--- config.mk ---
export PLATFORM = asap7
export DESIGN_NAME = manhattan_sequence_detector
export DESIGN_NICKNAME = d
export VERILOG_FILES = /design/src/rtl/manhattan_sequence_detector.sv
export SDC_FILE = /design/constraint.sdc
export NUM_CORES = 1
export LEC_CHECK = 0
export ABC_CLOCK_PERIOD_IN_PS = 150
export BUFFER_PORTS_ARGS = -buffer_cell BUFx2_ASAP7_75t_R
export CORE_AREA = 1 1 5.1 5.3
export CORNER = BC
export DETAILED_ROUTE_END_ITERATION = 16
export DIE_AREA = 0 0 6.1 6.3
export HOLD_SLACK_MARGIN = 6.0
export MAX_ROUTING_LAYER = M5
export SLEW_MARGIN = 20
export SYNTH_ARGS = -nofsm -noshare
export SYNTH_HDL_FRONTEND = slang
export SYNTH_SLANG_ARGS = --single-unit
--- constraint.sdc ---
# times in ps, capacitances in fF
create_clock -name clock -period 150 [get_ports clock]
set_input_delay 22.5 -clock clock [delete_from_list [all_inputs] [get_ports clock]]
set_output_delay 22.5 -clock clock [all_outputs]
set_load 2 [all_outputs]
--- src/rtl/manhattan_sequence_detector.sv ---
// Moore FSM that pulses detector_out for one cycle after each serial 1-1-0-1-0-1.
// Define MANHATTAN_SEQDET_OVERLAP_EN to let a match's final 1 start the next pattern.
module manhattan_sequence_detector (
  input  logic sequence_in,
  input  logic clock,
  input  logic reset,
  output logic detector_out
);

  // Each state names the longest pattern prefix seen so far.
  typedef enum logic [2:0] {
    S0 = 3'd0,  // idle / no prefix
    S1 = 3'd1,  // "1"
    S2 = 3'd2,  // "11"
    S3 = 3'd3,  // "110"
    S4 = 3'd4,  // "1101"
    S5 = 3'd5,  // "11010"
    S6 = 3'd6   // match
  } state_e;

  state_e state_q;
  state_e state_d;

  // NOTE: the state register uses non-blocking assignment so every flop samples the pre-edge value.
  always_ff @(posedge clock) begin
    if (reset) begin
      state_q <= S0;
    end else begin
      state_q <= state_d;
    end
  end

  always_comb begin
    // NOTE: a default before the case keeps every path assigned, so no latch is inferred.
    state_d = S0;
    case (state_q)
      S0: state_d = sequence_in ? S1 : S0;
      S1: state_d = sequence_in ? S2 : S0;
      S2: state_d = sequence_in ? S2 : S3;
      S3: state_d = sequence_in ? S4 : S0;
      S4: state_d = sequence_in ? S2 : S5;
      S5: state_d = sequence_in ? S6 : S0;
`ifdef MANHATTAN_SEQDET_OVERLAP_EN
      S6: state_d = sequence_in ? S2 : S0;
`else
      S6: state_d = sequence_in ? S1 : S0;
`endif
      default: state_d = S0;  // unused 3'b111 recovers to idle
    endcase
  end

  // Decoded from the register alone, so the output carries no path from sequence_in.
  assign detector_out = (state_q == S6);

endmodule

==> results.yml, run 1 <==
outcome:
  status: "completed"
timing:
  tightest_slew_ps: 41.5
  fmax_ghz: 6.95
  fin_crit_ps: 144
  worst_clock_skew_ps: 0.751
  rsz0062_at_grt: "false"
  tns_ps: 0
  drv_slew: 0
  finalSetupViolations: 0
  hold_viol_final: 0
  fin_crit_sh_pct: 95.9
  fin_hold_ws_ps: 17.6
  slew-limit-headroom_pct: 87.0
floorplanning:
  dieWidth_um: 6.10
  dieHeight_um: 6.30
  coreArea_um2: 16.4
  die_area_um2: 38.4
  num_rows: 15
  io-pin-count: 4
  initial_utilization_pct: 14.8
routing:
  wl_um: 38
  drt_iter0_markers: 0
  wl_m3_um: 16
  drc: 0
  drt-wirelength-per-cell_um: 0.679
  dr_wl_m4_um: 5
  wl_m2_um: 14
  vias: 175
  firstDrtPassIters: 1
  ant_nets: 0
  avgViaCountPerCell: 3.13
synth:
  synth-simple-area-share_pct: 26.9
  yosys_most_used_dff: "DFFHQNx1"
  synthTopCellsByCount: "INVx1 (4), AND3x1 (3), DFFHQNx1 (3)"
  syn_inst: 19
  async_flop_share_pct: 0
  ys_warn_count: 1
  synthDistinctLibCells: 10
  synth_fp_nets: 22
  synth_area_um2: 2.44
  ys_seq_area_share_pct: 35.9
  synth_top_cell_by_area: "DFFHQNx1"
  synthTopCellsByArea: "DFFHQNx1 (36%), XNOR2x1 (14%), AND3x1 (11%), OA21x2 (8.4%), INVx1 (7.2%)"
  synth_comb_area_leader: "simple AND/OR/NAND/NOR gates"
  synth_area_per_cell_um2: 0.128
  synthMostInstantiatedCell: "INVx1"
  synth_compound_area_share_pct: 8.38
  synth_xor_area_share_pct: 21.6
  synth_adder_area_share_pct: 0
  synth_seq_cells: 3
  synth_top_area_share_pct: 35.9
global_route:
  grt_pass1_wl_um: 68
  grt_pass1_vias: 160
  grt.overflow.total: 0
  grt_max_degree: 6
  grtUsageTotal_pct: 2.28
layout:
  drive_gt1_share_pct: 46.2
  antenna_cells: 0
  fin_util_pct: 23.4
  instances_no_fill: 56
  top_register: "state_q"
  fin_nets: 30
  largestRegisters: "state_q (3)"
  largest_reg_flops: 3
  syn2layout_area_growth_pct: 57.5
clocking:
  clk_pin_slew_worst_paths_ps: 7
  clock_latency_ps: 25
  numCtsBuffers: 3
  cts_tree: "built"
  cts_buffer_depth: 2
  root_buffer: "BUFx2"
  htree_levels: 1
  clock-sinks: 3
worst_setup_path:
  crit_type: "flip-flop to output pin"
  end_kind: "output pin"
  worstPathMaxFanout: 5
  cp.required_ps: 128
  cp.arrival_ps: 121
  cp-start-kind: "flip-flop"
  worstSetupStartpoint: "state_q[1]"
  r2r-start: "state_q[2]"
run:
  cap_viol_max_count: 0
placed_design:
  gp_congestion: 0.475
  dp_cells: 52
  hpwl_um: 29.1
  port_buffers: 3
hold_path:
  min_from: "reset"
  hold_class: "input port to flip-flop"
power:
  p_leak_nw: 2.00
  irDropWorstVdd_uv: 3070
  powerDensity_nw_per_um2: 25600
per-layer routing:
| layer | GRT usage [%] | vias to the layer above | share of wire [%] |
|---|---|---|---|
| M4 | 2.41 | 6 | 13 |
| M3 | 2.28 | 10 | 42 |
| M6 | - | 0 | 0 |
| M2 | 2.57 | 88 | 37 |
| M5 | 1.85 | 0 | 5.3 |
| M1 | - | 71 | - |
| M7 | - | - | 0 |
critical path, cell delays in order (launching register included):
cell      delay [ps]
DFFHQNx2          49
INVx1             13
AND3x1            18
BUFx2             15
path summary, 6_finish.rpt:
path | to | slack, ps | depth (start not counted)
min | state_q[2] | 18 | 3
max reg2reg | state_q[0] | 31 | 3
min reg2reg | state_q[0] | 53 | 1
max | detector_out | 6 | 3
power breakdown:
part,internal [mW],total (mW),switching (mW)
logic,0.00697,0.0118,0.00487
clock network,0.0347,0.0502,0.0155
registers,0.0331,0.0363,0.00315
metrics by stage:
| stage | setup slack, ps | power, mW | area [um2] |
|---|---|---|---|
| finish | 6.20 | 0.0983 | 3.83 |
| global route | 0.411 | 0.102 | 3.83 |
| CTS | 3.01 | 0.0991 | 3.82 |
| detailed placement | 27.9 | 0.0486 | 3.53 |
| global placement | 28.6 | 0.0485 | 3.53 |
| floorplan | 30.0 | 0.0457 | 2.43 |
placed cells by master, fill, tap and decap left out:
cell / n
BUFx2: 7
INVx1: 4
AND3x1: 3
OA21x2: 2
XNOR2x1: 2
DFFHQNx1: 2
NAND2x1: 1
NOR2x1: 1
AND3x2: 1
AND4x2: 1
XOR2x1: 1
DFFHQNx2: 1
cell families after synthesis:
family,count (synthesis)
DFF,3
AOI/OAI and AO/OA,2
and+or+nand+nor,7
xor gates and xnor gates,3
buffers and inverters,4
repair_timing:
| action | CTS | global route |
|---|---|---|
| endpoints found under the setup margin | 0 | 1 |
| hold buffers | 0 | 0 |
| setup buffers | 0 | 0 |
| gates resized for setup | 0 | 1 |
cell type report:
class / count / area, um2
Timing Repair Buffer: 3 / 0.219
Clock buffer: 4 / 0.292
Multi-Input combinational cell: 12 / 1.39
Tap cell: 30 / 0.875
Fill cell: 84 / 12.6
Inverter: 4 / 0.175
Sequential cell: 3 / 0.889
No activity file was read; power rests on OpenSTA's default activity.
==> run 2, diff against run 1 <==
- ABC_AREA: not set -> 1
==> results.yml, run 2 <==
routing:
  wl_um: 40
  drt-wirelength-per-cell_um: 0.635
  vias: 189
  drc: 0
  drt_iter0_markers: 2
  ant_nets: 0
  avgViaCountPerCell: 3.00
  firstDrtPassIters: 2
layout:
  instances_no_fill: 63
  final_common_cell: "BUFx2"
  drive_gt1_share_pct: 48.5
  syn2layout_area_growth_pct: 52.9
  fin_area_um2: 4.59
  layout_common_cells: "BUFx2 (7), NOR2x1 (5), NAND2x1 (4)"
  antenna_cells: 0
  largest_reg_flops: 3
  top_register: "state_q"
  fin_nets: 37
  fin_util_pct: 28.0
  largestRegisters: "state_q (3)"
timing:
  rsz0062_at_grt: "false"
  fin_crit_ps: 143
  fin_crit_sh_pct: 95.4
  tns_ps: 0
  fin_hold_ws_ps: 18.1
  finalSetupViolations: 0
  drv_slew: 0
  slew-limit-headroom_pct: 87.9
  fmax_ghz: 6.99
  worst_clock_skew_ps: 0.930
  tightest_slew_ps: 38.8
  finalWorstSetupSlack_ps: 6.86
  hold_viol_final: 0
floorplanning:
  dieWidth_um: 6.10
  io-pin-count: 4
  dieHeight_um: 6.30
  coreArea_um2: 16.4
  die_area_um2: 38.4
  initial_utilization_pct: 18.3
  num_rows: 15
global_route:
  grt_max_degree: 6
  grt.overflow.total: 0
  grt_pass1_wl_um: 74
  grt_pass1_vias: 224
  grtUsageTotal_pct: 2.30
clocking:
  htree_levels: 1
  cts_buffer_depth: 2
  numCtsBuffers: 3
  clock_latency_ps: 25
  root_buffer: "BUFx2"
  clock-sinks: 3
  cts_tree: "built"
  hold_buffers: 0
  clk_pin_slew_worst_paths_ps: 7
power:
  combPwrFrac_pct: 19.9
  p_sw_mw: 0.0313
  powerDensity_nw_per_um2: 23800
  seq_power_share_pct: 33.5
  irDropWorstVdd_uv: 1750
  p_leak_nw: 2.56
  p_int_mw: 0.0780
  p_clk_share_pct: 46.6
  power_mw: 0.109
  sw_frac_of_total_pct: 28.7
placed_design:
  port_buffers: 3
  hpwl_um: 30.6
  dp_cells: 57
  gp_congestion: 0.515
  dpl-instance-area_um2: 4.10
  place_ws_ps: 25.1
hold_path:
  hold_end: "state_q[2]"
  hold_class: "input port to flip-flop"
  min_from: "sequence_in"
  whs_path_depth: 3
run:
  cap_viol_max_count: 0
synth:
  syn_inst: 24
  async_flop_share_pct: 0
  synth_fp_nets: 27
  synthDistinctLibCells: 10
  ys_seq_area_share_pct: 29.1
  synth_area_per_cell_um2: 0.125
  synth_top_cell_by_area: "DFFHQNx1"
  synthTopCellsByCount: "NOR2x1 (5), NAND2x1 (4), AOI21x1 (3), DFFHQNx1 (3)"
  ys_warn_count: 1
  synth_seq_cells: 3
  synth_area_um2: 3.00
  yosys_most_used_dff: "DFFHQNx1"
  synth_top_area_share_pct: 29.1
  synthTopCellsByArea: "DFFHQNx1 (29%), NOR2x1 (15%), AOI21x1 (12%), NAND2x1 (12%), NOR2x2 (9.7%)"
  synthMostInstantiatedCell: "NOR2x1"
worst_setup_path:
  cp.arrival_ps: 121
  end_kind: "output pin"
  reg2reg_to: "state_q[0]"
  crit_type: "flip-flop to output pin"
  cp.required_ps: 128
  rr_worst_depth: 4
  rrSetupSlack_ps: 27
  worstPathMaxFanout: 4
  cp-start-kind: "flip-flop"
  r2r-start: "state_q[1]"
outcome:
  status: "completed"
-- run 2: changes by cell type in the layout (fill, tap and decap cells not counted), moves of 2 or more --
cell     delta
AOI21x1     +3
OA21x2      -2
NOR2x1      +4
INVx1       -2
AND2x2      +2
XNOR2x1     -2
BUFx3       +2
AND3x1      -3
NOR2x2      +2
NAND2x1     +3
-- run 2: worst max path at each step --
stage               start            to  slack [ps]
6_report       state_q[2]  detector_out           7
2_1_floorplan  state_q[1]    state_q[0]          34
3_5_place_dp   state_q[1]  detector_out          25
3_3_place_gp   state_q[1]  detector_out          25
5_1_grt        state_q[2]  detector_out           3
4_1_cts        state_q[2]  detector_out           2
-- run 2: routing by layer --
metal | track usage (%) | up-vias | wire length [um]
M1 | - | 90 | -
M2 | 2.46 | 85 | 15
M3 | 2.93 | 7 | 17
M4 | 1.03 | 7 | 2
M5 | 2.50 | 0 | 4
M6 | - | 0 | 0
M7 | - | - | 0
-- run 2: logic make-up (layout without fill, tap and decap cells) --
kind of cell	Yosys count	count (layout)	synth area share, %
AOI/OAI and AO/OA	4	4	15.5
DFF	3	3	29.1
and+or+nand+nor	14	14	46.6
xor gates and xnor gates	1	1	5.83
buffers and inverters	2	11	2.91
-- run 2: cell type report --
type | instances | area (um2)
Fill cell | 93 | 11.8
Multi-Input combinational cell | 19 | 2.04
Sequential cell | 3 | 0.904
Tap cell | 30 | 0.875
Timing Repair Buffer | 5 | 0.394
Clock buffer | 4 | 0.292
Inverter | 2 | 0.0875
-- run 2: power by group through the flow --
stage	Clock (mW)	Sequential [mW]	Combinational, mW
finish	0.0509	0.0366	0.0217
global route	0.0543	0.0368	0.0230
CTS	0.0516	0.0371	0.0193
detailed placement	0	0.0375	0.0192
global placement	0	0.0375	0.0193
floorplan	0	0.0373	0.0160
-- run 2: critical path: stages (launching register included) --
cell	delay, ps
DFFHQNx2	49
NOR2x1	14
AND2x2	17
BUFx2	15
-- run 2: repair_timing --
action,CTS,global route
gates cloned,0,0
setup buffers,0,2
endpoints found under the setup margin,1,1
resized for setup,1,1
